The PDK used here is ASAP7 with modified .lib files: the timing, capacitance and power values were changed, while the .lef, .gds and wire RC files are unchanged. All results below are for the modified .lib, and differ from what the original PDK gives.

===== config.mk =====
export PLATFORM = asap7
export DESIGN_NAME = minhash_topk_sorter
export DESIGN_NICKNAME = d
export VERILOG_FILES = /design/src/rtl/minhash_topk_sorter.sv
export SDC_FILE = /design/constraint.sdc
export NUM_CORES = 1
export LEC_CHECK = 0
export BUFFER_PORTS_ARGS = -buffer_cell BUFx2_ASAP7_75t_R
export CAP_MARGIN = 10
export CORE_MARGIN = 1.2
export CORE_UTILIZATION = 60
export CORNER = TC
export CTS_BUF_LIST = BUFx8_ASAP7_75t_R
export CTS_CLUSTER_SIZE = 16
export DETAILED_ROUTE_END_ITERATION = 10
export PLACE_DENSITY_LB_ADDON = 0.3
export SLEW_MARGIN = 20
export SYNTH_ARGS = -nofsm -noshare
export SYNTH_HDL_FRONTEND = slang
export SYNTH_SLANG_ARGS = --single-unit
export TC_NLDM_LIB_FILES = /design/modified/asap7sc7p5t_AO_RVT_TT_nldm_211120.lib /design/modified/asap7sc7p5t_INVBUF_RVT_TT_nldm_220122.lib /design/modified/asap7sc7p5t_OA_RVT_TT_nldm_211120.lib /design/modified/asap7sc7p5t_SIMPLE_RVT_TT_nldm_211120.lib /design/modified/asap7sc7p5t_SEQ_RVT_TT_nldm_220123.lib

===== constraint.sdc =====
# times in ps, capacitances in fF
create_clock -name clk -period 660 [get_ports clk]
set_input_delay 66 -clock clk [delete_from_list [all_inputs] [get_ports clk]]
set_output_delay 66 -clock clk [all_outputs]
set_load 1 [all_outputs]

===== src/rtl/minhash_topk_sorter.sv =====
// minhash_topk_sorter
// Streaming bottom-K MinHash sorter between the hasher and the extender.
// Collects {signature, index} pairs for one fragment, keeps the K smallest
// signatures in ascending order, then drains them in rank order with a
// position tag under a valid/ready handshake.
module minhash_topk_sorter #(
  parameter int SIG_W = 32,
  parameter int IDX_W = 4,
  parameter int K     = 2,
  parameter int DEDUP = 1,
  parameter int POS_W = $clog2(K)
) (
  input  logic             clk,
  input  logic             rst,
  input  logic             in_valid,
  output logic             in_ready,
  input  logic [SIG_W-1:0] in_signature,
  input  logic [IDX_W-1:0] in_index,
  input  logic             in_last,
  output logic             out_valid,
  input  logic             out_ready,
  output logic [SIG_W-1:0] out_signature,
  output logic [IDX_W-1:0] out_index,
  output logic [POS_W-1:0] out_position,
  output logic             out_last,
  output logic [POS_W:0]   count
);

  localparam logic ST_COLLECT = 1'b0;
  localparam logic ST_DRAIN   = 1'b1;

  localparam logic [POS_W:0]   CNT_FULL = (POS_W+1)'(K);
  localparam logic [POS_W:0]   CNT_ONE  = (POS_W+1)'(1);
  localparam logic [POS_W-1:0] PTR_ONE  = POS_W'(1);

  logic             state;
  logic [POS_W:0]   count_q;
  logic [POS_W-1:0] rd_ptr;

  // Slot array, ascending by signature; valid bits are contiguous from 0.
  logic [K-1:0]     ent_valid;
  logic [SIG_W-1:0] ent_sig [K];
  logic [IDX_W-1:0] ent_idx [K];

  // Per-slot compare results and the post-insert image of the array.
  logic [K-1:0]     le;
  logic [K-1:0]     eq;
  logic [K-1:0]     nxt_valid;
  logic [SIG_W-1:0] nxt_sig [K];
  logic [IDX_W-1:0] nxt_idx [K];

  logic accept;
  logic dup;
  logic discard;
  logic insert;
  logic drain_done;

  // le is a thermometer over the sorted slots: le[i] means slot i stays
  // below the insertion point. Each slot then keeps its entry, takes the
  // new pair, or takes its lower neighbour (shift up by one).
  for (genvar g = 0; g < K; g++) begin : g_slot
    assign le[g] = ent_valid[g] && (ent_sig[g] <= in_signature);
    assign eq[g] = ent_valid[g] && (ent_sig[g] == in_signature);

    if (g == 0) begin : g_head
      assign nxt_valid[g] = 1'b1;
      assign nxt_sig[g]   = le[g] ? ent_sig[g] : in_signature;
      assign nxt_idx[g]   = le[g] ? ent_idx[g] : in_index;
    end else begin : g_body
      assign nxt_valid[g] = le[g]   ? ent_valid[g]   :
                            le[g-1] ? 1'b1           : ent_valid[g-1];
      assign nxt_sig[g]   = le[g]   ? ent_sig[g]     :
                            le[g-1] ? in_signature   : ent_sig[g-1];
      assign nxt_idx[g]   = le[g]   ? ent_idx[g]     :
                            le[g-1] ? in_index       : ent_idx[g-1];
    end
  end

  assign accept = in_valid && in_ready;
  assign dup    = (DEDUP != 0) && (|eq);
  // le[K-1] is set only when the array is full and the new signature is not
  // below the largest stored one, i.e. the insertion point falls off the end.
  assign discard = dup || le[K-1];
  assign insert  = accept && !discard;

  assign drain_done = (state == ST_DRAIN) && out_ready && out_last;

  // Slot storage: parallel insert while collecting, bulk invalidate after
  // the final drain handshake.
  // NOTE: slot payloads are reset along with the valid bits so that the
  // output bus reads zero out of reset; this is K small registers, not a RAM.
  always_ff @(posedge clk or posedge rst) begin
    if (rst) begin
      ent_valid <= '0;
      for (int i = 0; i < K; i++) begin
        ent_sig[i] <= '0;
        ent_idx[i] <= '0;
      end
    end else if (drain_done) begin
      ent_valid <= '0;
    end else if (insert) begin
      ent_valid <= nxt_valid;
      for (int i = 0; i < K; i++) begin
        ent_sig[i] <= nxt_sig[i];
        ent_idx[i] <= nxt_idx[i];
      end
    end
  end

  // Control: COLLECT/DRAIN sequencing, stored-entry count, drain read pointer.
  // NOTE: all state here uses non-blocking assignments so every register
  // samples pre-edge values and the update order inside the block is irrelevant.
  always_ff @(posedge clk or posedge rst) begin
    if (rst) begin
      state   <= ST_COLLECT;
      count_q <= '0;
      rd_ptr  <= '0;
    end else if (state == ST_COLLECT) begin
      if (insert && (count_q != CNT_FULL)) begin
        count_q <= count_q + CNT_ONE;
      end
      if (accept && in_last) begin
        state <= ST_DRAIN;
      end
    end else if (out_ready) begin
      if (out_last) begin
        state   <= ST_COLLECT;
        count_q <= '0;
        rd_ptr  <= '0;
      end else begin
        rd_ptr <= rd_ptr + PTR_ONE;
      end
    end
  end

  assign in_ready      = (state == ST_COLLECT);
  assign out_valid     = (state == ST_DRAIN);
  assign out_signature = ent_sig[rd_ptr];
  assign out_index     = ent_idx[rd_ptr];
  assign out_position  = rd_ptr;
  assign out_last      = out_valid && ({1'b0, rd_ptr} == (count_q - CNT_ONE));
  assign count         = count_q;

endmodule


===== asap7_excerpts/config.mk =====
# Excerpt of asap7/config.mk
# A value set with ?= is a default, which the design's own settings replace.
export DONT_USE_CELLS          = *x1p*_ASAP7* *xp*_ASAP7*
export DONT_USE_CELLS          += SDF* ICG*
export PLACE_DENSITY ?= 0.60
export MIN_ROUTING_LAYER       ?= M2
export MIN_CLK_ROUTING_LAYER   ?= M4
export MAX_ROUTING_LAYER       ?= M7

===== asap7_excerpts/tech.lef =====
# Excerpt of asap7/lef/asap7_tech_1x_201209.lef
LAYER M1
  TYPE ROUTING ;
  DIRECTION VERTICAL ;
  PITCH 0.036 ;
  WIDTH 0.018 ;
END M1
LAYER M2
  TYPE ROUTING ;
  DIRECTION HORIZONTAL ;
  WIDTH 0.018 ;
  PITCH 0.045 0.036 ;
END M2
LAYER M3
  TYPE ROUTING ;
  DIRECTION VERTICAL ;
  PITCH 0.036 ;
  WIDTH 0.018 ;
END M3
LAYER M4
  TYPE ROUTING ;
  DIRECTION HORIZONTAL ;
  PITCH 0.048 ;
  WIDTH 0.024 ;
END M4
LAYER M5
  TYPE ROUTING ;
  DIRECTION VERTICAL ;
  PITCH 0.048 ;
  WIDTH 0.024 ;
END M5
LAYER M6
  TYPE ROUTING ;
  DIRECTION HORIZONTAL ;
  PITCH 0.064 ;
  WIDTH 0.032 ;
END M6
LAYER M7
  TYPE ROUTING ;
  DIRECTION VERTICAL ;
  PITCH 0.064 ;
  WIDTH 0.032 ;
  TYPE ROUTING ;
  DIRECTION VERTICAL ;
END M7
# Excerpt of asap7/lef/asap7sc7p5t_28_R_1x_220121a.lef
SITE asap7sc7p5t
  CLASS CORE ;
  SIZE 0.054 BY 0.270 ;
END asap7sc7p5t

===== asap7_excerpts/setRC.tcl =====
# Excerpt of asap7/setRC.tcl
# Resistance in kohm and capacitance in fF, per um of wire. Final timing uses extracted values instead.
set_layer_rc -layer M2 -resistance 4.62311E-02 -capacitance 1.84542E-01
set_layer_rc -layer M3 -resistance 3.63251E-02 -capacitance 1.53955E-01
set_layer_rc -layer M4 -resistance 2.03083E-02 -capacitance 1.89434E-01
set_layer_rc -layer M5 -resistance 1.93005E-02 -capacitance 1.71593E-01
set_layer_rc -layer M6 -resistance 1.18619E-02 -capacitance 1.76146E-01
set_layer_rc -layer M7 -resistance 1.25311E-02 -capacitance 1.47030E-01
set_wire_rc -signal -resistance 3.23151E-02 -capacitance 1.73323E-01
set_wire_rc -clock -resistance 5.13971E-02 -capacitance 1.44549E-01

===== asap7_excerpts/modified/cells.lib =====
/* modified .lib: these are not the original PDK's values */
/* Excerpt of the modified library that the flow read. It holds, for a selection of cell families,
   the type with the most total area after synthesis (run 1). Some cells of the worst setup path
   after layout (run 1) are included. Delay tables are given for some arcs of that path, cut to the
   rows and columns near its slews and loads. Of an arc's conditions, only those that set its delay
   on the path are kept. The other tables are samples, cut to their first index points. All files
   have the units and conditions of the first. Everything else is left out. */
/* /design/modified/asap7sc7p5t_AO_RVT_TT_nldm_211120.lib (modified) */
library (asap7sc7p5t_AO_RVT_TT_nldm_211120) {
  delay_model : table_lookup;
  capacitive_load_unit (1,ff);
  leakage_power_unit : "1pW";
  time_unit : "1ps";
  voltage_unit : "1V";
  nom_voltage : 0.7;
  lu_table_template (delay_template_7x7_x1) {
    variable_1 : input_net_transition;
    variable_2 : total_output_net_capacitance;
  }
  cell (AO22x1_ASAP7_75t_R) {
    area : 0.13122;
    pin (Y) {
      direction : output;
      function : "(A1 * A2) + (B1 * B2)";
      timing () {
        related_pin : "B2";
        timing_sense : positive_unate;
        timing_type : combinational;
        when : "(!A1 * A2 * B1)";
        cell_fall (delay_template_7x7_x1) {
          index_1 ("20, 40, 80");
          index_2 ("0.72, 1.44");
          values ( \
            "24.792, 27.6526", \
            "29.9492, 32.8295", \
            "37.5164, 40.5431" \
          );
        }
      }
    }
    pin (A1) {
      direction : input;
      capacitance : 0.350889;
    }
    pin (A2) {
      direction : input;
      capacitance : 0.384061;
    }
    pin (B1) {
      direction : input;
      capacitance : 0.373116;
    }
    pin (B2) {
      direction : input;
      capacitance : 0.398035;
    }
  }
  cell (AO22x2_ASAP7_75t_R) {
    area : 0.1458;
    leakage_power () {
      value : 188.05;
    }
    pin (Y) {
      direction : output;
      function : "(A1 * A2) + (B1 * B2)";
    }
    pin (A1) {
      direction : input;
      capacitance : 0.479582;
    }
    pin (A2) {
      direction : input;
      capacitance : 0.525157;
    }
    pin (B1) {
      direction : input;
      capacitance : 0.513342;
    }
    pin (B2) {
      direction : input;
      capacitance : 0.549798;
    }
  }
}
/* /design/modified/asap7sc7p5t_INVBUF_RVT_TT_nldm_220122.lib (modified) */
library (asap7sc7p5t_INVBUF_RVT_TT_nldm_211120) {
  lu_table_template (delay_template_7x7_x1) {
    variable_1 : input_net_transition;
    variable_2 : total_output_net_capacitance;
  }
  cell (BUFx6f_ASAP7_75t_R) {
    area : 0.1458;
    leakage_power () {
      value : 282.398;
    }
    pin (Y) {
      direction : output;
      function : "A";
      timing () {
        related_pin : "A";
        timing_sense : positive_unate;
        timing_type : combinational;
        cell_rise (delay_template_7x7_x1) {
          index_1 ("5, 10");
          index_2 ("2.88, 5.76, 11.52");
          values ( \
            "14.542, 16.9393, 21.1493", \
            "16.2557, 18.648, 22.864" \
          );
        }
      }
    }
    pin (A) {
      direction : input;
      capacitance : 1.19084;
    }
  }
  cell (INVx1_ASAP7_75t_R) {
    area : 0.04374;
    leakage_power () {
      value : 32.7416;
    }
    pin (Y) {
      direction : output;
      function : "!A";
      timing () {
        related_pin : "A";
        timing_sense : negative_unate;
        timing_type : combinational;
        cell_rise (delay_template_7x7_x1) {
          index_1 ("5, 10, 20");
          index_2 ("0.72, 1.44, 2.88");
          values ( \
            "6.28551, 8.95554, 14.1737", \
            "7.91642, 10.5705, 15.7547", \
            "10.5498, 13.8944, 19.2598" \
          );
        }
      }
    }
    pin (A) {
      direction : input;
      capacitance : 0.663323;
    }
  }
}
/* /design/modified/asap7sc7p5t_OA_RVT_TT_nldm_211120.lib (modified) */
library (asap7sc7p5t_OA_RVT_TT_nldm_211120) {
  lu_table_template (delay_template_7x7_x1) {
    variable_1 : input_net_transition;
    variable_2 : total_output_net_capacitance;
  }
  power_lut_template (power_template_7x7_x1) {
    variable_1 : input_transition_time;
    variable_2 : total_output_net_capacitance;
  }
  cell (OA21x2_ASAP7_75t_R) {
    area : 0.10206;
    leakage_power () {
      value : 140.479;
    }
    pin (Y) {
      direction : output;
      function : "(A1 * B) + (A2 * B)";
      timing () {
        related_pin : "A2";
        timing_sense : positive_unate;
        timing_type : combinational;
        cell_fall (delay_template_7x7_x1) {
          index_1 ("80, 160");
          index_2 ("1.44, 2.88, 5.76");
          values ( \
            "28.3332, 30.7736, 34.7122", \
            "36.3259, 38.948, 43.0991" \
          );
        }
      }
      internal_power () {
        related_pin : "B";
        when : "(!A1 * A2)";
        rise_power (power_template_7x7_x1) {
          index_1 ("5, 10");
          index_2 ("1.44, 2.88");
          values ( \
            "0.19566, 0.205116", \
            "0.191489, 0.200659" \
          );
        }
      }
    }
    pin (A1) {
      direction : input;
      capacitance : 0.549137;
    }
    pin (A2) {
      direction : input;
      capacitance : 0.579042;
    }
    pin (B) {
      direction : input;
      capacitance : 0.566927;
    }
  }
}
/* /design/modified/asap7sc7p5t_SIMPLE_RVT_TT_nldm_211120.lib (modified) */
library (asap7sc7p5t_SIMPLE_RVT_TT_nldm_211120) {
  lu_table_template (delay_template_7x7_x1) {
    variable_1 : input_net_transition;
    variable_2 : total_output_net_capacitance;
  }
  power_lut_template (power_template_7x7_x1) {
    variable_1 : input_transition_time;
    variable_2 : total_output_net_capacitance;
  }
  cell (AND2x2_ASAP7_75t_R) {
    area : 0.08748;
    leakage_power () {
      value : 112.34;
    }
    pin (Y) {
      direction : output;
      function : "(A * B)";
      timing () {
        related_pin : "A";
        timing_sense : positive_unate;
        timing_type : combinational;
        cell_rise (delay_template_7x7_x1) {
          index_1 ("5, 10, 20");
          index_2 ("1.44, 2.88, 5.76");
          values ( \
            "16.2859, 19.289, 24.5067", \
            "17.3011, 20.2952, 25.5329", \
            "19.2359, 22.2248, 27.4492" \
          );
        }
      }
    }
    pin (A) {
      direction : input;
      capacitance : 0.381828;
    }
    pin (B) {
      direction : input;
      capacitance : 0.415794;
    }
  }
  cell (MAJx2_ASAP7_75t_R) {
    area : 0.13122;
    leakage_power () {
      value : 131.749;
    }
    pin (Y) {
      direction : output;
      function : "(A * B) + (A * C) + (B * C)";
      timing () {
        related_pin : "A";
        timing_sense : positive_unate;
        timing_type : combinational;
        cell_rise (delay_template_7x7_x1) {
          index_1 ("5, 10, 20");
          index_2 ("1.44, 2.88, 5.76");
          values ( \
            "17.4452, 20.5408, 25.7969", \
            "18.6327, 21.7222, 26.978", \
            "21.2367, 24.3141, 29.5693" \
          );
        }
      }
    }
    pin (A) {
      direction : input;
      capacitance : 0.621523;
    }
    pin (B) {
      direction : input;
      capacitance : 1.17282;
    }
    pin (C) {
      direction : input;
      capacitance : 0.99737;
    }
  }
  cell (NAND2x1_ASAP7_75t_R) {
    area : 0.08748;
    leakage_power () {
      value : 98.5343;
    }
    pin (Y) {
      direction : output;
      function : "(!A) + (!B)";
      internal_power () {
        related_pin : "B";
        rise_power (power_template_7x7_x1) {
          index_1 ("5, 10");
          index_2 ("0.72, 1.44");
          values ( \
            "0.250125, 0.260074", \
            "0.240284, 0.24808" \
          );
        }
      }
    }
    pin (A) {
      direction : input;
      capacitance : 0.910968;
    }
    pin (B) {
      direction : input;
      capacitance : 0.911105;
    }
  }
  cell (NAND3x1_ASAP7_75t_R) {
    area : 0.16038;
    pin (Y) {
      direction : output;
      function : "(!A) + (!B) + (!C)";
      timing () {
        related_pin : "B";
        timing_sense : negative_unate;
        timing_type : combinational;
        cell_rise (delay_template_7x7_x1) {
          index_1 ("10, 20");
          index_2 ("1.44, 2.88");
          values ( \
            "18.692, 25.1731", \
            "22.6567, 29.1006" \
          );
        }
      }
    }
    pin (A) {
      direction : input;
      capacitance : 1.19009;
    }
    pin (B) {
      direction : input;
      capacitance : 1.1595;
    }
    pin (C) {
      direction : input;
      capacitance : 1.11136;
    }
  }
  cell (NOR2x2_ASAP7_75t_R) {
    area : 0.1458;
    pin (Y) {
      direction : output;
      function : "(!A * !B)";
      timing () {
        related_pin : "A";
        timing_sense : negative_unate;
        timing_type : combinational;
        cell_fall (delay_template_7x7_x1) {
          index_1 ("80, 160, 320");
          index_2 ("23.04, 46.08");
          values ( \
            "61.894, 94.6299", \
            "83.6717, 119.843", \
            "113.186, 162.172" \
          );
        }
      }
    }
    pin (A) {
      direction : input;
      capacitance : 1.42878;
    }
    pin (B) {
      direction : input;
      capacitance : 1.51761;
    }
  }
  cell (NOR3x1_ASAP7_75t_R) {
    area : 0.16038;
    leakage_power () {
      value : 59.959;
    }
    pin (Y) {
      direction : output;
      function : "(!A * !B * !C)";
    }
    pin (A) {
      direction : input;
      capacitance : 0.973722;
    }
    pin (B) {
      direction : input;
      capacitance : 0.945875;
    }
    pin (C) {
      direction : input;
      capacitance : 0.914048;
    }
  }
  cell (OR3x1_ASAP7_75t_R) {
    area : 0.08748;
    leakage_power () {
      value : 109.653;
    }
    pin (Y) {
      direction : output;
      function : "(A) + (B) + (C)";
    }
    pin (A) {
      direction : input;
      capacitance : 0.425886;
    }
    pin (B) {
      direction : input;
      capacitance : 0.398205;
    }
    pin (C) {
      direction : input;
      capacitance : 0.398411;
    }
  }
  cell (OR5x1_ASAP7_75t_R) {
    area : 0.11664;
    pin (Y) {
      direction : output;
      function : "(A) + (B) + (C) + (D) + (E)";
      timing () {
        related_pin : "A";
        timing_sense : positive_unate;
        timing_type : combinational;
        cell_fall (delay_template_7x7_x1) {
          index_1 ("10, 20");
          index_2 ("0.72, 1.44, 2.88, 5.76");
          values ( \
            "23.309, 26.1218, 30.629, 37.9894", \
            "24.593, 27.4098, 31.9109, 39.2702" \
          );
        }
      }
    }
    pin (A) {
      direction : input;
      capacitance : 0.371996;
    }
    pin (B) {
      direction : input;
      capacitance : 0.33816;
    }
    pin (C) {
      direction : input;
      capacitance : 0.336964;
    }
    pin (D) {
      direction : input;
      capacitance : 0.337418;
    }
    pin (E) {
      direction : input;
      capacitance : 0.36428;
    }
  }
  cell (TIEHIx1_ASAP7_75t_R) {
    area : 0.04374;
    leakage_power () {
      value : 0.613783;
    }
    pin (H) {
      direction : output;
      function : "1";
    }
  }
  cell (XNOR2x2_ASAP7_75t_R) {
    area : 0.16038;
    leakage_power () {
      value : 250.729;
    }
    pin (Y) {
      direction : output;
      function : "(A * B) + (!A * !B)";
      timing () {
        related_pin : "A";
        timing_sense : positive_unate;
        timing_type : combinational;
        when : "B";
        cell_rise (delay_template_7x7_x1) {
          index_1 ("5, 10, 20");
          index_2 ("1.44, 2.88");
          values ( \
            "15.6409, 18.2805", \
            "16.4655, 19.1048", \
            "18.0713, 20.7018" \
          );
        }
      }
    }
    pin (A) {
      direction : input;
      capacitance : 0.972655;
    }
    pin (B) {
      direction : input;
      capacitance : 0.940348;
    }
  }
}
/* /design/modified/asap7sc7p5t_SEQ_RVT_TT_nldm_220123.lib (modified) */
library (asap7sc7p5t_SEQ_RVT_TT_nldm_220123) {
  lu_table_template (delay_template_7x7) {
    variable_1 : input_net_transition;
    variable_2 : total_output_net_capacitance;
  }
  power_lut_template (passive_power_template_7x1) {
    variable_1 : input_transition_time;
  }
  cell (DFFASRHQNx1_ASAP7_75t_R) {
    area : 0.37908;
    leakage_power () {
      value : 354.923;
    }
    pin (QN) {
      direction : output;
      function : "IQN";
      timing () {
        related_pin : "CLK";
        timing_sense : non_unate;
        timing_type : rising_edge;
        cell_fall (delay_template_7x7) {
          index_1 ("10, 20, 40");
          index_2 ("2.88, 5.76, 11.52");
          values ( \
            "75.1505, 89.7882, 113.353", \
            "78.8138, 93.4541, 117.021", \
            "84.9916, 99.6362, 123.22" \
          );
        }
      }
    }
    pin (CLK) {
      direction : input;
      capacitance : 0.388835;
      internal_power () {
        when : "(!D * !RESETN * !SETN * !QN)";
        rise_power (passive_power_template_7x1) {
          index_1 ("5, 10, 20");
          values ( \
            "0.336438, 0.332776, 0.326627" \
          );
        }
      }
    }
    pin (D) {
      direction : input;
      capacitance : 0.47181;
    }
    pin (RESETN) {
      direction : input;
      capacitance : 0.621424;
    }
    pin (SETN) {
      direction : input;
      capacitance : 0.906738;
    }
    ff (IQN,IQNN) {
      clear : "!SETN";
      clocked_on : "CLK";
      next_state : "!D";
      preset : "!RESETN";
    }
  }
}

The following results are with the modified .lib, not the original.
After elaboration in Yosys (flattened, before gate mapping)
Index checks and enable logic that the tools add are counted.
{"block": "totals", "word_cells": 69, "ff_bits": 78, "out_inout_bits": 42, "in_bits": 41}
{"block": "op_classes", "reduce_logical": 21, "n_mux": 21, "n_bitwise": 5, "eq_ne": 7, "magnitude_cmp": 3, "add_sub_neg": 3}
{"op": "two-way mux 32 bit", "n": 4}
{"op": "equality test 32 bit", "n": 2}
{"op": "less-or-equal comparator 32 bit", "n": 2}
{"op": "two-way mux 4 bit", "n": 4}
{"op": "two-way mux 2 bit", "n": 6}
{"op": "logical AND 1 bit", "n": 11}
{"op": "AND reduction 3 bit", "n": 3}
{"op": "two-way mux 1 bit", "n": 7}
{"op": "inequality test 2 bit, second input constant", "n": 3}
{"op": "NOT 1 bit", "n": 4}
{"op": "AND reduction 2 bit", "n": 2}
{"op": "nonzero test 2 bit", "n": 2}
{"op": "adder 2 x 1 -> 2 bit, second input constant", "n": 1}
{"op": "equality test 1 x 2 -> 1 bit", "n": 1}
{"op": "greater-or-equal comparator 2 bit, second input constant", "n": 1}
{"op": "inequality test 2 x 1 -> 1 bit, second input constant", "n": 1}
{"op": "NOT 1 -> 2 bit", "n": 1}
{"op": "OR reduction 2 bit", "n": 1}
{"op": "subtractor 2 x 1 -> 2 bit, second input constant", "n": 1}
{"op": "adder 1 bit, second input constant", "n": 1}
{"op": "logical NOT 1 bit", "n": 1}
{"op": "logical OR 1 bit", "n": 1}

Longest topological paths before layout
Gate-level depths: netlist (run 1).
{"block": "logic_depth", "ltp_word": 9, "depth_mapped": 12, "ltp_nobuf": 8}

Worst setup path after synthesis (run 1)
Ideal clock, no wire load.
{"block": "synth_path", "path_type": "register to register", "startpoint": "register ent_sig[52] in the netlist's numbering", "endpoint": "register ent_sig[40] in the netlist's numbering", "n_path_buf": 2, "setup_ps": 19.9, "arrival_time_ps": 296.4, "path_stages_with_launch": 11, "synth_period_minus_slack_ps": 316.3, "slack_ps": 343.7, "required_ps": 640.1, "cell_sequence": "DFFASRHQNx1 > AO22x1 > OR4x1 > OR5x1 > OR4x1 > AND5x1 > AO21x2 > BUFx12f > NOR2x2 > BUFx3 > OA21x2"}
{"block": "synth_via", "elab_chain_len": 7, "elab_cells_between_ends": 10, "cone_classes": "order compare (1); eq/ne (1); bitwise (1); reduce/logical (7)"}
{"element": "start, declared", "line": "42", "source": "logic [SIG_W-1:0] ent_sig [K];"}
{"element": "start signal, assigned by index", "line": "104", "source": "ent_sig[i] <= nxt_sig[i];"}
{"element": "branches (longest 6 deep; another with less-or-equal comparator 32 bit)"}
{"element": "AND reduction 3 bit (no source line) *"}
Every way passes the cells marked *.
A chain may end at the register's enable or synchronous reset.

Worst setup path in the final report (run 1)
{"block": "layout_path", "startpoint": "register ent_sig[54] in the netlist's numbering", "endpoint": "register ent_sig[47] in the netlist's numbering"}
The elaborated chain is that of the path after synthesis.

The excerpt's cells in the synthesized netlist (run 1)
{"lib_cell": "DFFASRHQNx1", "n": 78, "area_um2": 29.568}
{"lib_cell": "OA21x2", "n": 116, "area_um2": 11.839}
{"lib_cell": "NAND2x1", "n": 78, "area_um2": 6.823}
{"lib_cell": "AO22x2", "n": 36, "area_um2": 5.249}
{"lib_cell": "INVx1", "n": 119, "area_um2": 5.205}
{"lib_cell": "XNOR2x2", "n": 28, "area_um2": 4.491}
{"lib_cell": "OR3x1", "n": 45, "area_um2": 3.937}
{"lib_cell": "MAJx2", "n": 14, "area_um2": 1.837}
{"lib_cell": "BUFx6f", "n": 11, "area_um2": 1.604}
{"lib_cell": "AO22x1", "n": 8, "area_um2": 1.050}
{"lib_cell": "AND2x2", "n": 9, "area_um2": 0.787}
{"lib_cell": "OR5x1", "n": 4, "area_um2": 0.467}
{"lib_cell": "NAND3x1", "n": 1, "area_um2": 0.160}
{"lib_cell": "NOR3x1", "n": 1, "area_um2": 0.160}
{"lib_cell": "NOR2x2", "n": 1, "area_um2": 0.146}
{"lib_cell": "TIEHIx1", "n": 1, "area_um2": 0.044}
{"lib_cell": "other types (25)", "n": 136, "area_um2": 15.878}
{"lib_cell": "total", "n": 686, "area_um2": 89.244}

Slew, load and delay along the final worst setup path (run 1)
With extracted wires. A load is pins plus wire; the timer also models wire resistance, so a delay can differ from the table's value at that load.
{"block": "layout_path_start", "path_type": "register to register", "launch_clk_at_ps": 53.0}
{"lib_cell": "DFFASRHQNx1", "pins": "CLK -> QN", "edges": "rise -> fall", "input_wire_delay_ps": 0.0, "input_slew_ps": 15.4, "load_fF": 4.37, "arc_delay_ps": 84.4, "t_out_ps": 137.4}
{"lib_cell": "AO22x1", "pins": "B2 -> Y", "edges": "fall -> fall", "input_wire_delay_ps": 0.7, "input_slew_ps": 54.8, "load_fF": 0.49, "arc_delay_ps": 31.8, "t_out_ps": 169.9}
{"lib_cell": "OR4x1", "pins": "C -> Y", "edges": "fall -> fall", "input_wire_delay_ps": 0.0, "input_slew_ps": 9.3, "load_fF": 1.33, "arc_delay_ps": 24.9, "t_out_ps": 194.9}
{"lib_cell": "OR5x1", "pins": "A -> Y", "edges": "fall -> fall", "input_wire_delay_ps": 0.2, "input_slew_ps": 11.5, "load_fF": 2.32, "arc_delay_ps": 28.9, "t_out_ps": 224.0}
{"lib_cell": "OR4x1", "pins": "C -> Y", "edges": "fall -> fall", "input_wire_delay_ps": 0.4, "input_slew_ps": 17.8, "load_fF": 2.96, "arc_delay_ps": 30.6, "t_out_ps": 255.0}
{"lib_cell": "NAND3x1", "pins": "B -> Y", "edges": "fall -> rise", "input_wire_delay_ps": 0.2, "input_slew_ps": 18.7, "load_fF": 1.94, "arc_delay_ps": 24.3, "t_out_ps": 279.5}
{"lib_cell": "AO21x2", "pins": "B -> Y", "edges": "rise -> rise", "input_wire_delay_ps": 0.1, "input_slew_ps": 32.1, "load_fF": 49.20, "arc_delay_ps": 95.1, "t_out_ps": 374.7}
{"lib_cell": "NOR2x2", "pins": "A -> Y", "edges": "rise -> fall", "input_wire_delay_ps": 20.2, "input_slew_ps": 216.8, "load_fF": 29.92, "arc_delay_ps": 104.4, "t_out_ps": 499.3}
{"lib_cell": "OA21x2", "pins": "A2 -> Y", "edges": "fall -> fall", "input_wire_delay_ps": 5.0, "input_slew_ps": 135.5, "load_fF": 0.54, "arc_delay_ps": 32.3, "t_out_ps": 536.5}
{"block": "layout_capture", "arrival_time_ps": 536.5, "required_ps": 706.2, "slack_ps": 169.6}

The following results are with the modified .lib, not the original.
==> results of run 1 <==
-- cell type report --
class	count	share of cell area, %
inverter	119	5.24
clock inverter	6	0.337
clock buffer	9	1.58
tie	78	3.43
multi-input combinational	449	50.4
sequential	78	29.7
timing repair buffer	88	6.77
tap	88	2.58
-- power breakdown --
group / internal (uW) / switching, uW / total [uW]
logic: 73.1 / 62.6 / 136
registers: 98.8 / 0.796 / 99.7
clock network: 42.7 / 46.0 / 88.7
-- per-layer routing --
layer | wire, um | global-route usage [%] | share of wire [%]
M7 | 0 | 0 | 0
M4 | 172 | 2.31 | 9.4
M3 | 940 | 22.0 | 52
M6 | 0 | 0 | 0
M2 | 652 | 22.9 | 36
M5 | 60 | 3.30 | 3.3
-- sequential cells by signal (all words and copies together), names as in the netlist --
register      cells
ent_valid         2
out_valid         1
ent_idx           8
count             2
ent_sig          64
out_position      1
-- layout by cell type, fill, tap and decap left out, types with 15 or more instances in the layout --
master,n
INVx1_ASAP7_75t_R,119
OA21x2_ASAP7_75t_R,116
BUFx2_ASAP7_75t_R,82
NAND2x1_ASAP7_75t_R,78
DFFASRHQNx1_ASAP7_75t_R,78
TIEHIx1_ASAP7_75t_R,78
OR3x1_ASAP7_75t_R,45
AO22x2_ASAP7_75t_R,36
XNOR2x2_ASAP7_75t_R,28
AO21x1_ASAP7_75t_R,15
-- cell families after synthesis --
group                    count (synthesis)  synth area share [%]
AND/OR/NAND/NOR                        176                  17.9
flip-flops                              78                  33.1
AO/OA/AOI/OAI                          218                  28.8
XOR/XNOR                                41                  7.45
adder cells (fa/ha/maj)                 14                  2.06
other                                    1                0.0490
buffers and inverters                  158                  10.7
-- stage by stage --
stage	instances	setup slack [ps]	hold slack, ps
floorplan	763	344	68.6
global placement	898	195	70.9
detailed placement	900	189	71.3
CTS	915	190	28.0
global route	915	153	27.9
finish	915	170	29.3
-- worst register-to-register path, stage by stage (launching register included) --
cell	delay, ps
DFFASRHQNx1_ASAP7_75t_R	84
AO22x1_ASAP7_75t_R	32
OR4x1_ASAP7_75t_R	25
OR5x1_ASAP7_75t_R	29
OR4x1_ASAP7_75t_R	31
NAND3x1_ASAP7_75t_R	25
AO21x2_ASAP7_75t_R	95
NOR2x2_ASAP7_75t_R	125
OA21x2_ASAP7_75t_R	37
-- path summary, 6_finish.rpt --
kind | endpoint | cells past startpoint
min in group asynchronous | ent_sig[20] | 3
worst max register to register | ent_sig[47] | 8
max in group asynchronous | ent_sig[37] | 3
worst min-delay path | out_valid | 2
worst min register to register | ent_idx[2] | 2
worst max-delay path | ent_sig[47] | 8
==> impl_results.html, run 1 <==
<table>
<tr><th>Metric</th><th>Value</th></tr>
<tr><th colspan="2">Global routing</th></tr>
<tr><td>Aggregate global-route resource usage</td><td>10.4%</td></tr>
<tr><td>Wire length of the first global-routing pass</td><td>2.89 mm</td></tr>
<tr><td>Sum of overflow across all layers after global routing</td><td>0</td></tr>
<tr><td>Maximum number of pins on one net before global-route repair</td><td>82</td></tr>
<tr><td>Vias in the first global route</td><td>6,127</td></tr>
<tr><th colspan="2">Placed design</th></tr>
<tr><td>Gpl congestion</td><td>0.566</td></tr>
<tr><td>Standard cell area after detailed placement</td><td>97.6 um2</td></tr>
<tr><td>Port buffer count</td><td>82</td></tr>
<tr><td>Placed wire-length estimate</td><td>1.31 mm</td></tr>
<tr><th colspan="2">Synth</th></tr>
<tr><td>Proportion of register bits with asynchronous set or reset after synthesis</td><td>100%</td></tr>
<tr><td>Distinct cells, synth</td><td>41</td></tr>
<tr><td>Leading post-synthesis cells by instance count</td><td>INVx1_ASAP7_75t_R (119), OA21x2_ASAP7_75t_R (116), DFFASRHQNx1_ASAP7_75t_R (78), NAND2x1_ASAP7_75t_R (78), OR3x1_ASAP7_75t_R (45)</td></tr>
<tr><td>Most area-consuming cells after synthesis</td><td>DFFASRHQNx1_ASAP7_75t_R (33%), OA21x2_ASAP7_75t_R (13%), NAND2x1_ASAP7_75t_R (7.6%)</td></tr>
<tr><td>Most numerous cell in the Yosys netlist</td><td>INVx1_ASAP7_75t_R</td></tr>
<tr><td>Cell count after synthesis</td><td>686</td></tr>
<tr><td>Average footprint of a synthesized cell</td><td>0.130 um2</td></tr>
<tr><td>Synthesized flop and latch total</td><td>78</td></tr>
<tr><td>Biggest area consumer among synthesized cells</td><td>DFFASRHQNx1_ASAP7_75t_R</td></tr>
<tr><td>Netlist area before placement</td><td>89.2 um2</td></tr>
<tr><td>Share of the synthesized area in the top cell type</td><td>33.1%</td></tr>
<tr><td>Part of the Yosys area used for sequential elements</td><td>33.1%</td></tr>
<tr><td>Prevailing post-synth register cell</td><td>DFFASRHQNx1_ASAP7_75t_R</td></tr>
<tr><td>Ys Warns</td><td>1</td></tr>
<tr><th colspan="2">Floorplan</th></tr>
<tr><td>Ports placed on the boundary</td><td>83</td></tr>
<tr><td>Initial core utilization</td><td>61.8%</td></tr>
<tr><td>Chip Width</td><td>14.6 um</td></tr>
<tr><td>Total die area</td><td>213 um2</td></tr>
<tr><td>Number of standard-cell rows in the floorplan</td><td>44</td></tr>
<tr><td>Die height</td><td>14.6 um</td></tr>
<tr><td>Core area</td><td>144 um2</td></tr>
<tr><th colspan="2">Setup path</th></tr>
<tr><td>WP data arrival</td><td>537 ps</td></tr>
<tr><td>Max Fanout on Critical Path</td><td>75</td></tr>
<tr><td>Worst Path Buf+Inv</td><td>0</td></tr>
<tr><td>Family with the most delay on the worst path</td><td>simple AND/OR/NAND/NOR gates</td></tr>
<tr><td>Worst setup startpoint</td><td>ent_sig[54]</td></tr>
<tr><td>Kind of critical path</td><td>reg -&gt; reg</td></tr>
<tr><td>Nature of the critical path startpoint</td><td>flip-flop</td></tr>
<tr><td>Critical path's largest stage delay</td><td>104 ps</td></tr>
<tr><td>Cells traversed along the worst timing path</td><td>AO22x1 -&gt; OR4x1 -&gt; OR5x1 -&gt; OR4x1 -&gt; NAND3x1 -&gt; AO21x2 -&gt; NOR2x2 -&gt; OA21x2</td></tr>
<tr><td>Startpoint of the worst register-to-register path</td><td>ent_sig[54]</td></tr>
<tr><td>Endpoint required time on the critical path</td><td>706 ps</td></tr>
<tr><td>Critical Path Sink Type</td><td>flip-flop</td></tr>
<tr><td>Register-to-register path setup slack</td><td>170 ps</td></tr>
<tr><td>Most prevalent standard cell on the critical path</td><td>OR4x1_ASAP7_75t_R</td></tr>
<tr><td>CP max-delay cell</td><td>NOR2x2_ASAP7_75t_R</td></tr>
<tr><th colspan="2">Timing</th></tr>
<tr><td>Max-slew violations</td><td>0</td></tr>
<tr><td>Period utilization</td><td>74.3%</td></tr>
<tr><td>Transition time at the pin with the least slew margin</td><td>221 ps</td></tr>
<tr><td>F_max</td><td>2040 MHz</td></tr>
<tr><td>Slew HR</td><td>30.9%</td></tr>
<tr><td>Shortest clock period the worst path allows after layout</td><td>490 ps</td></tr>
<tr><td>Finish-stage setup viols</td><td>0</td></tr>
<tr><td>Summed negative setup slack over all endpoints</td><td>0 ps</td></tr>
<tr><td>RSZ-0062 raised after global routing</td><td>no</td></tr>
<tr><td>Final Hold Viols</td><td>0</td></tr>
<tr><td>Final worst clock skew</td><td>3.29 ps</td></tr>
<tr><th colspan="2">Finish</th></tr>
<tr><td>Post-route cell area</td><td>99.5 um2</td></tr>
<tr><td>Fillers</td><td>805</td></tr>
<tr><td>Footprint of the multi-input gates</td><td>50.1 um2</td></tr>
<tr><td>Share of final-layout standard cells stronger than drive strength 1</td><td>42.3%</td></tr>
<tr><td>Area growth from synthesis to final layout</td><td>11.5%</td></tr>
<tr><td>Register area</td><td>29.6 um2</td></tr>
<tr><td>Number of nets in the final layout</td><td>864</td></tr>
<tr><td># diodes</td><td>0</td></tr>
<tr><td>Core occupancy in the finished layout</td><td>69.0%</td></tr>
<tr><th colspan="2">Power</th></tr>
<tr><td>Static Leakage</td><td>0.0738 uW</td></tr>
<tr><td>Maximum VDD drop</td><td>1100 uV</td></tr>
<tr><td>Total power consumption of the routed design</td><td>324 uW</td></tr>
<tr><td>Power Density</td><td>3260 nW/um2</td></tr>
<tr><th colspan="2">Drt</th></tr>
<tr><td>Router iterations before antenna repair</td><td>4</td></tr>
<tr><td>Violation count after the first detailed-route iteration</td><td>120</td></tr>
<tr><td>Number of vias after detailed routing</td><td>6,631</td></tr>
<tr><td>Remaining routing DRC violations</td><td>0</td></tr>
<tr><td>Wire per inst</td><td>1.99 um</td></tr>
<tr><td>Final wirelength</td><td>1.83 mm</td></tr>
<tr><td>Number of antenna-violating nets in the routed design</td><td>0</td></tr>
<tr><td>Detailed-route vias per instance</td><td>7.25</td></tr>
<tr><th colspan="2">Clocking</th></tr>
<tr><td>Post_cts resized</td><td>0</td></tr>
<tr><td>Cell at the root of the clock tree</td><td>BUFx8_ASAP7_75t_R</td></tr>
<tr><td>Htree depth</td><td>3</td></tr>
<tr><td>Worst-skew pair later-pin latency</td><td>53 ps</td></tr>
<tr><td>Number of post-CTS setup repair buffers</td><td>0</td></tr>
<tr><td>Hold bufs inserted after CTS</td><td>0</td></tr>
<tr><td>CTS tree</td><td>done</td></tr>
<tr><td>Longest Clk Path Bufs</td><td>2</td></tr>
<tr><td>Worst-path clk slew</td><td>16 ps</td></tr>
<tr><td>Clk sink count</td><td>78</td></tr>
<tr><td>CTS buffer count</td><td>9</td></tr>
<tr><th colspan="2">Hold path</th></tr>
<tr><td>Type of the most critical hold path</td><td>in -&gt; reg</td></tr>
<tr><td>Source of the worst hold timing path</td><td>in_last</td></tr>
<tr><th colspan="2">Flow run</th></tr>
<tr><td>Max-cap violations</td><td>0</td></tr>
<tr><th colspan="2">Status</th></tr>
<tr><td>Result of the run</td><td>complete, no violations</td></tr>
</table>
Note: power is estimated with default switching activity, not from simulation.
==> run 2: changes to the inputs <==
clock period = 509 ps   (was 660 ps; I/O delays follow)
The following results are with the modified .lib, not the original.
==> run 2 against run 1 <==
Net effect:
- sequential power up 29%
- hold slack worse by 14 ps
- sequential cell count unchanged
- sequential share of layout area barely moved
- die area is the same
- worst setup slack worse by 99 ps
- highest routed layer unchanged
- cell count is the same
- largest cell class unchanged
- final area hardly changed
==> impl_results.html, run 2 (same netlist as run 1, synthesis figures left out) <==
<table>
<tr><th>Metric</th><th>Value</th></tr>
<tr><th colspan="2">Status</th></tr>
<tr><td>Result of the run</td><td>complete, no violations</td></tr>
<tr><th colspan="2">Finish</th></tr>
<tr><td>Footprint of the multi-input gates</td><td>50.1 um2</td></tr>
<tr><td>Number of nets in the final layout</td><td>864</td></tr>
<tr><td>Fillers</td><td>787</td></tr>
<tr><td># diodes</td><td>0</td></tr>
<tr><td>Most common library cell in the layout ignoring fill and taps</td><td>INVx1_ASAP7_75t_R</td></tr>
<tr><td>Number of flip-flops under the largest register name</td><td>64</td></tr>
<tr><td>Core occupancy in the finished layout</td><td>68.9%</td></tr>
<tr><td>Top Registers</td><td>ent_sig: 64 flops, ent_idx: 8 flops</td></tr>
<tr><td>Register area</td><td>29.6 um2</td></tr>
<tr><td>Highest-count cells in the layout ignoring fill and taps</td><td>INVx1_ASAP7_75t_R (119), OA21x2_ASAP7_75t_R (116), BUFx2_ASAP7_75t_R (82)</td></tr>
<tr><td>Register with the most flip-flops</td><td>ent_sig</td></tr>
<tr><td>Share of final-layout standard cells stronger than drive strength 1</td><td>42.3%</td></tr>
<tr><td>Area growth from synthesis to final layout</td><td>11.5%</td></tr>
<tr><th colspan="2">Drt</th></tr>
<tr><td>Violation count after the first detailed-route iteration</td><td>193</td></tr>
<tr><td>Detailed-route vias per instance</td><td>7.32</td></tr>
<tr><td>Wire per inst</td><td>1.98 um</td></tr>
<tr><td>Remaining routing DRC violations</td><td>0</td></tr>
<tr><td>Router iterations before antenna repair</td><td>4</td></tr>
<tr><td>Number of vias after detailed routing</td><td>6,696</td></tr>
<tr><td>Final wirelength</td><td>1.81 mm</td></tr>
<tr><td>Number of antenna-violating nets in the routed design</td><td>0</td></tr>
<tr><th colspan="2">Setup path</th></tr>
<tr><td>WP data arrival</td><td>472 ps</td></tr>
<tr><td>Worst Path Buf+Inv</td><td>1</td></tr>
<tr><td>Nature of the critical path startpoint</td><td>flip-flop</td></tr>
<tr><td>Critical path's largest stage delay</td><td>85 ps</td></tr>
<tr><td>CP max-delay cell</td><td>DFFASRHQNx1_ASAP7_75t_R</td></tr>
<tr><td>Kind of critical path</td><td>reg -&gt; reg</td></tr>
<tr><td>Endpoint required time on the critical path</td><td>543 ps</td></tr>
<tr><td>Most prevalent standard cell on the critical path</td><td>OR4x1_ASAP7_75t_R</td></tr>
<tr><td>Family with the most delay on the worst path</td><td>simple AND/OR/NAND/NOR gates</td></tr>
<tr><td>Startpoint of the worst register-to-register path</td><td>ent_sig[52]</td></tr>
<tr><td>Register-to-register path setup slack</td><td>71 ps</td></tr>
<tr><td>Cells traversed along the worst timing path</td><td>AO22x1 -&gt; OR4x1 -&gt; OR5x1 -&gt; OR4x1 -&gt; AND5x1 -&gt; AO21x2 -&gt; BUFx10 -&gt; NAND2x1 -&gt; AO22x2</td></tr>
<tr><td>Critical Path Sink Type</td><td>flip-flop</td></tr>
<tr><td>Cell depth of the worst flop-to-flop path</td><td>9</td></tr>
<tr><td>Max Fanout on Critical Path</td><td>72</td></tr>
<tr><td>End of the worst register-to-register path</td><td>ent_sig[14]</td></tr>
<tr><th colspan="2">Power</th></tr>
<tr><td>Power Density</td><td>4220 nW/um2</td></tr>
<tr><td>Static Leakage</td><td>0.0737 uW</td></tr>
<tr><td>Maximum VDD drop</td><td>2510 uV</td></tr>
<tr><th colspan="2">Placed design</th></tr>
<tr><td>Port buffer count</td><td>82</td></tr>
<tr><td>Placed wire-length estimate</td><td>1.32 mm</td></tr>
<tr><td>Gpl congestion</td><td>0.580</td></tr>
<tr><th colspan="2">Floorplan</th></tr>
<tr><td>Number of standard-cell rows in the floorplan</td><td>44</td></tr>
<tr><td>Chip Width</td><td>14.6 um</td></tr>
<tr><td>Total die area</td><td>213 um2</td></tr>
<tr><td>Die height</td><td>14.6 um</td></tr>
<tr><td>Core area</td><td>144 um2</td></tr>
<tr><td>Initial core utilization</td><td>61.8%</td></tr>
<tr><td>Ports placed on the boundary</td><td>83</td></tr>
<tr><th colspan="2">Global routing</th></tr>
<tr><td>Wire length of the first global-routing pass</td><td>2.89 mm</td></tr>
<tr><td>Vias in the first global route</td><td>6,125</td></tr>
<tr><td>Maximum number of pins on one net before global-route repair</td><td>73</td></tr>
<tr><td>Sum of overflow across all layers after global routing</td><td>0</td></tr>
<tr><td>Aggregate global-route resource usage</td><td>10.4%</td></tr>
<tr><th colspan="2">Timing</th></tr>
<tr><td>Shortest clock period the worst path allows after layout</td><td>438 ps</td></tr>
<tr><td>Finish-stage setup viols</td><td>0</td></tr>
<tr><td>F_max</td><td>2280 MHz</td></tr>
<tr><td>Period utilization</td><td>86.1%</td></tr>
<tr><td>Max-slew violations</td><td>0</td></tr>
<tr><td>RSZ-0062 raised after global routing</td><td>no</td></tr>
<tr><td>Slew HR</td><td>53.4%</td></tr>
<tr><td>Final worst clock skew</td><td>3.15 ps</td></tr>
<tr><td>Final Hold Viols</td><td>0</td></tr>
<tr><td>Transition time at the pin with the least slew margin</td><td>149 ps</td></tr>
<tr><td>Summed negative setup slack over all endpoints</td><td>0 ps</td></tr>
<tr><th colspan="2">Hold path</th></tr>
<tr><td>Count of cells along the worst hold path</td><td>2</td></tr>
<tr><td>End of the worst hold path</td><td>out_valid</td></tr>
<tr><td>Source of the worst hold timing path</td><td>in_last</td></tr>
<tr><td>Type of the most critical hold path</td><td>in -&gt; reg</td></tr>
<tr><th colspan="2">Clocking</th></tr>
<tr><td>Clk sink count</td><td>78</td></tr>
<tr><td>Hold bufs inserted after CTS</td><td>0</td></tr>
<tr><td>Htree depth</td><td>3</td></tr>
<tr><td>Worst-path clk slew</td><td>15 ps</td></tr>
<tr><td>Longest Clk Path Bufs</td><td>2</td></tr>
<tr><td>Cell at the root of the clock tree</td><td>BUFx8_ASAP7_75t_R</td></tr>
<tr><td>Number of post-CTS setup repair buffers</td><td>0</td></tr>
<tr><td>CTS tree</td><td>done</td></tr>
<tr><td>Post_cts resized</td><td>0</td></tr>
<tr><td>CTS buffer count</td><td>9</td></tr>
<tr><td>Worst-skew pair later-pin latency</td><td>54 ps</td></tr>
<tr><th colspan="2">Flow run</th></tr>
<tr><td>Max-cap violations</td><td>0</td></tr>
</table>
==> run 2: worst max-delay path by stage <==
stage / startpoint / endpoint / slack [ps] / cells after the start
global route: ent_sig[52] / ent_sig[13] / 69 / 9
CTS: ent_sig[52] / ent_sig[51] / 100 / 8
finish: ent_sig[52] / ent_sig[14] / 71 / 9
global placement: ent_sig[29] / count[1] / 110 / 9
detailed placement: ent_sig[52] / ent_sig[40] / 104 / 8
floorplan: ent_sig[52] / ent_sig[40] / 193 / 10
==> run 2: report_power, final <==
part | total, uW | switching (uW) | internal, uW
Clock | 115 | 59.4 | 55.4
Combinational | 176 | 81.4 | 94.5
Sequential | 129 | 1.01 | 128
==> run 2: metrics by stage <==
stage / total power (uW) / area (um2) / std cells / setup WS (ps) / hold WS, ps
5_1_grt: 436 / 99.5 / 915 / 68.7 / 13.5
4_1_cts: 421 / 99.5 / 915 / 100 / 14.1
3_3_place_gp: 309 / 97.6 / 900 / 110 / 70.8
3_5_place_dp: 309 / 97.6 / 900 / 104 / 71.4
6_report: 420 / 99.5 / 915 / 70.7 / 15.7
2_1_floorplan: 255 / 92.6 / 763 / 193 / 56.0
==> run 2: layout make-up <==
class	count	share of cell area, %
Clock buffer	9	1.58
Tap cell	88	2.58
Sequential cell	78	29.7
Inverter	119	5.25
Multi-Input combinational cell	449	50.4
Tie cell	78	3.43
Clock inverter	6	0.337
Timing Repair Buffer	88	6.71
==> run 2: layer usage <==
metal | part of all wire, % | GRT usage, % | up-vias | routed length, um
M1 | - | - | 2503 | -
M2 | 35 | 23.3 | 3677 | 625
M3 | 51 | 21.5 | 458 | 917
M4 | 11 | 2.20 | 58 | 200
M5 | 3.8 | 3.60 | 0 | 68
M6 | 0 | 0 | 0 | 0
M7 | 0 | 0 | - | 0
==> run 3: changes to the inputs <==
ABC_AREA = 1   (was default)
The following results are with the modified .lib, not the original.
==> run 3 against run 2 <==
Net effect:
- count of clock-buffer cells in the layout rose by 3
- clock skew is 0.18 ps higher
- routed wire length increased by 7.8%
- critical path type unchanged
- highest routed layer unchanged
==> impl_results.html, run 3 <==
<table>
<tr><th>Metric</th><th>Value</th></tr>
<tr><th colspan="2">Status</th></tr>
<tr><td>Result of the run</td><td>complete, no violations</td></tr>
<tr><th colspan="2">Global routing</th></tr>
<tr><td>Vias in the first global route</td><td>6,957</td></tr>
<tr><td>Wire length of the first global-routing pass</td><td>3.26 mm</td></tr>
<tr><td>Aggregate global-route resource usage</td><td>10.1%</td></tr>
<tr><td>Sum of overflow across all layers after global routing</td><td>0</td></tr>
<tr><td>Maximum number of pins on one net before global-route repair</td><td>64</td></tr>
<tr><th colspan="2">Drt</th></tr>
<tr><td>Final wirelength</td><td>1.95 mm</td></tr>
<tr><td>Length of routed wiring on M2</td><td>735 um</td></tr>
<tr><td>Number of antenna-violating nets in the routed design</td><td>0</td></tr>
<tr><td>Remaining routing DRC violations</td><td>0</td></tr>
<tr><td>M3 WL</td><td>937 um</td></tr>
<tr><td>Violation count after the first detailed-route iteration</td><td>186</td></tr>
<tr><td>Router iterations before antenna repair</td><td>4</td></tr>
<tr><td>Detailed-route vias per instance</td><td>6.81</td></tr>
<tr><td>Number of vias after detailed routing</td><td>7,486</td></tr>
<tr><td>Wire per inst</td><td>1.77 um</td></tr>
<tr><td>Routed wl M4</td><td>229 um</td></tr>
<tr><th colspan="2">Timing</th></tr>
<tr><td>Final Hold Viols</td><td>0</td></tr>
<tr><td>Max-slew violations</td><td>0</td></tr>
<tr><td>F_max</td><td>2550 MHz</td></tr>
<tr><td>Period utilization</td><td>77.1%</td></tr>
<tr><td>Transition time at the pin with the least slew margin</td><td>187 ps</td></tr>
<tr><td>Shortest clock period the worst path allows after layout</td><td>392 ps</td></tr>
<tr><td>Finish-stage setup viols</td><td>0</td></tr>
<tr><td>Summed negative setup slack over all endpoints</td><td>0 ps</td></tr>
<tr><td>Final worst clock skew</td><td>3.33 ps</td></tr>
<tr><td>RSZ-0062 raised after global routing</td><td>no</td></tr>
<tr><td>Slew HR</td><td>41.6%</td></tr>
<tr><th colspan="2">Clocking</th></tr>
<tr><td>Hold bufs inserted after CTS</td><td>0</td></tr>
<tr><td>Longest Clk Path Bufs</td><td>2</td></tr>
<tr><td>Clk sink count</td><td>78</td></tr>
<tr><td>Post_cts resized</td><td>0</td></tr>
<tr><td>CTS tree</td><td>done</td></tr>
<tr><td>CTS buffer count</td><td>9</td></tr>
<tr><td>Worst-path clk slew</td><td>15 ps</td></tr>
<tr><td>Htree depth</td><td>3</td></tr>
<tr><td>Cell at the root of the clock tree</td><td>BUFx8_ASAP7_75t_R</td></tr>
<tr><td>Number of post-CTS setup repair buffers</td><td>0</td></tr>
<tr><td>Worst-skew pair later-pin latency</td><td>53 ps</td></tr>
<tr><th colspan="2">Setup path</th></tr>
<tr><td>Kind of critical path</td><td>reg -&gt; reg</td></tr>
<tr><td>Critical Path Sink Type</td><td>flip-flop</td></tr>
<tr><td>Nature of the critical path startpoint</td><td>flip-flop</td></tr>
<tr><td>Endpoint required time on the critical path</td><td>543 ps</td></tr>
<tr><td>WP data arrival</td><td>426 ps</td></tr>
<tr><td>Max Fanout on Critical Path</td><td>63</td></tr>
<tr><th colspan="2">Finish</th></tr>
<tr><td>Highest-count cells in the layout ignoring fill and taps</td><td>NOR2x1_ASAP7_75t_R (194), OAI21x1_ASAP7_75t_R (170), INVx1_ASAP7_75t_R (126)</td></tr>
<tr><td># diodes</td><td>0</td></tr>
<tr><td>Final standard cell count with taps included and fillers excluded</td><td>1,100</td></tr>
<tr><td>Fillers</td><td>935</td></tr>
<tr><td>Register with the most flip-flops</td><td>ent_sig</td></tr>
<tr><td>Most common library cell in the layout ignoring fill and taps</td><td>NOR2x1_ASAP7_75t_R</td></tr>
<tr><td>Number of nets in the final layout</td><td>1,042</td></tr>
<tr><td>Area growth from synthesis to final layout</td><td>12.0%</td></tr>
<tr><td>Share of final-layout standard cells stronger than drive strength 1</td><td>17.3%</td></tr>
<tr><td>Top Registers</td><td>ent_sig: 64 flops, ent_idx: 8 flops</td></tr>
<tr><td>Number of flip-flops under the largest register name</td><td>64</td></tr>
<tr><th colspan="2">Synth</th></tr>
<tr><td>Leading post-synthesis cells by instance count</td><td>NOR2x1_ASAP7_75t_R (194), OAI21x1_ASAP7_75t_R (170), INVx1_ASAP7_75t_R (127)</td></tr>
<tr><td>Average footprint of a synthesized cell</td><td>0.118 um2</td></tr>
<tr><td>Share of the synthesized area in the top cell type</td><td>29.0%</td></tr>
<tr><td>Prevailing post-synth register cell</td><td>DFFASRHQNx1_ASAP7_75t_R</td></tr>
<tr><td>Netlist area before placement</td><td>102 um2</td></tr>
<tr><td>Synthesized flop and latch total</td><td>78</td></tr>
<tr><td>Cell count after synthesis</td><td>864</td></tr>
<tr><td>Biggest area consumer among synthesized cells</td><td>DFFASRHQNx1_ASAP7_75t_R</td></tr>
<tr><td>Part of the Yosys area used for sequential elements</td><td>29.0%</td></tr>
<tr><td>Ys Warns</td><td>1</td></tr>
<tr><td>Most numerous cell in the Yosys netlist</td><td>NOR2x1_ASAP7_75t_R</td></tr>
<tr><td>Proportion of register bits with asynchronous set or reset after synthesis</td><td>100%</td></tr>
<tr><td>Most area-consuming cells after synthesis</td><td>DFFASRHQNx1_ASAP7_75t_R (29%), OAI21x1_ASAP7_75t_R (19%), NOR2x1_ASAP7_75t_R (17%)</td></tr>
<tr><td>Distinct cells, synth</td><td>28</td></tr>
<tr><th colspan="2">Placed design</th></tr>
<tr><td>Inst Count DP</td><td>1,084</td></tr>
<tr><td>Placed wire-length estimate</td><td>1.40 mm</td></tr>
<tr><td>Port buffer count</td><td>82</td></tr>
<tr><td>Gpl congestion</td><td>0.564</td></tr>
<tr><th colspan="2">Power</th></tr>
<tr><td>Switching component of the power</td><td>651 uW</td></tr>
<tr><td>Part of the power in registers</td><td>29.7%</td></tr>
<tr><td>Maximum VDD drop</td><td>3730 uV</td></tr>
<tr><td>Clock network fraction of total power</td><td>8.8%</td></tr>
<tr><td>Total internal power</td><td>873 uW</td></tr>
<tr><td>Static Leakage</td><td>0.0656 uW</td></tr>
<tr><td>Net switching fraction of the power</td><td>42.7%</td></tr>
<tr><td>Share of total power in combinational logic</td><td>61.5%</td></tr>
<tr><td>Power Density</td><td>13,400 nW/um2</td></tr>
<tr><th colspan="2">Hold path</th></tr>
<tr><td>Type of the most critical hold path</td><td>in -&gt; reg</td></tr>
<tr><th colspan="2">Floorplan</th></tr>
<tr><td>Chip Width</td><td>15.4 um</td></tr>
<tr><td>Total die area</td><td>238 um2</td></tr>
<tr><td>Number of standard-cell rows in the floorplan</td><td>47</td></tr>
<tr><td>Initial core utilization</td><td>61.9%</td></tr>
<tr><td>Die height</td><td>15.4 um</td></tr>
<tr><td>Ports placed on the boundary</td><td>83</td></tr>
<tr><td>Core area</td><td>164 um2</td></tr>
<tr><th colspan="2">Flow run</th></tr>
<tr><td>Max-cap violations</td><td>0</td></tr>
</table>
## run 3: power by group through the flow
stage                     logic, uW  registers (uW)  clock network, uW
after CTS                       942             452                135
after detailed placement        940             456                  0
final                           938             452                134
after global placement          932             455                  0
after global routing            989             459                140
after floorplan                 818             444                  0
## run 3: cell type report
cell class                      instances  area (um2)  area share (%)
Multi-Input combinational cell        616        63.2            55.4
Sequential cell                        78        29.6            25.9
Timing Repair Buffer                   91        7.23            6.34
Inverter                              127        5.57            4.88
Tie cell                               78        3.41            2.99
Tap cell                               94        2.74            2.40
Clock buffer                           12        2.10            1.84
Clock inverter                          4       0.233           0.205
## run 3: cells by family after synthesis
group,count (synthesis),synth area share [%]
DFF,78,29.0
adders and majority gates,2,0.258
and+or+nand+nor,302,26.2
other,1,0.0430
AOI/OAI and AO/OA,287,31.7
xor gates and xnor gates,25,3.95
buffers and inverters,169,8.85
## run 3: per-stage QoR
stage                     hold slack [ps]  worst slack, ps  util, %  instance area (um2)  power (uW)
after detailed placement             65.6              128     67.9                  112        1400
after global routing                 11.8              103     69.3                  114        1590
final                                12.4              117     69.3                  114        1520
after floorplan                      53.3              201        -                  105        1260
after CTS                            11.8              129     69.3                  114        1530
after global placement               64.2              133     67.9                  112        1390
## run 3: critical path, stage by stage (launching register included)
cell	delay [ps]
DFFASRHQNx1_ASAP7_75t_R	86
XOR2x2_ASAP7_75t_R	33
OAI21x1_ASAP7_75t_R	8
OR4x1_ASAP7_75t_R	27
NOR2x1_ASAP7_75t_R	15
INVx1_ASAP7_75t_R	9
NOR2x1_ASAP7_75t_R	10
NOR2x1_ASAP7_75t_R	10
OAI21x1_ASAP7_75t_R	59
BUFx24_ASAP7_75t_R	60
NAND2x1_ASAP7_75t_R	24
OAI21x1_ASAP7_75t_R	7
## run 3: routing by layer
metal  global-route usage [%]  part of all wire [%]  vias to the layer above
M1                          -                     -                     2945
M2                       24.4                    38                     4033
M3                       19.8                    48                      456
M4                       2.76                    12                       52
M5                       2.35                   2.6                        0
M6                          0                     0                        0
M7                          0                     0                        -
## run 3: final timing paths
kind                          endpoint        start  slack [ps]  cells past startpoint
max reg2reg                 ent_sig[5]  ent_sig[27]         117                     11
max                         ent_sig[5]  ent_sig[27]         117                     11
max in group asynchronous   ent_idx[5]          rst         352                      3
min in group asynchronous  ent_sig[14]          rst          33                      2
min reg2reg                   count[0]     count[0]          64                      1
min                         ent_idx[7]  in_index[3]          12                      3
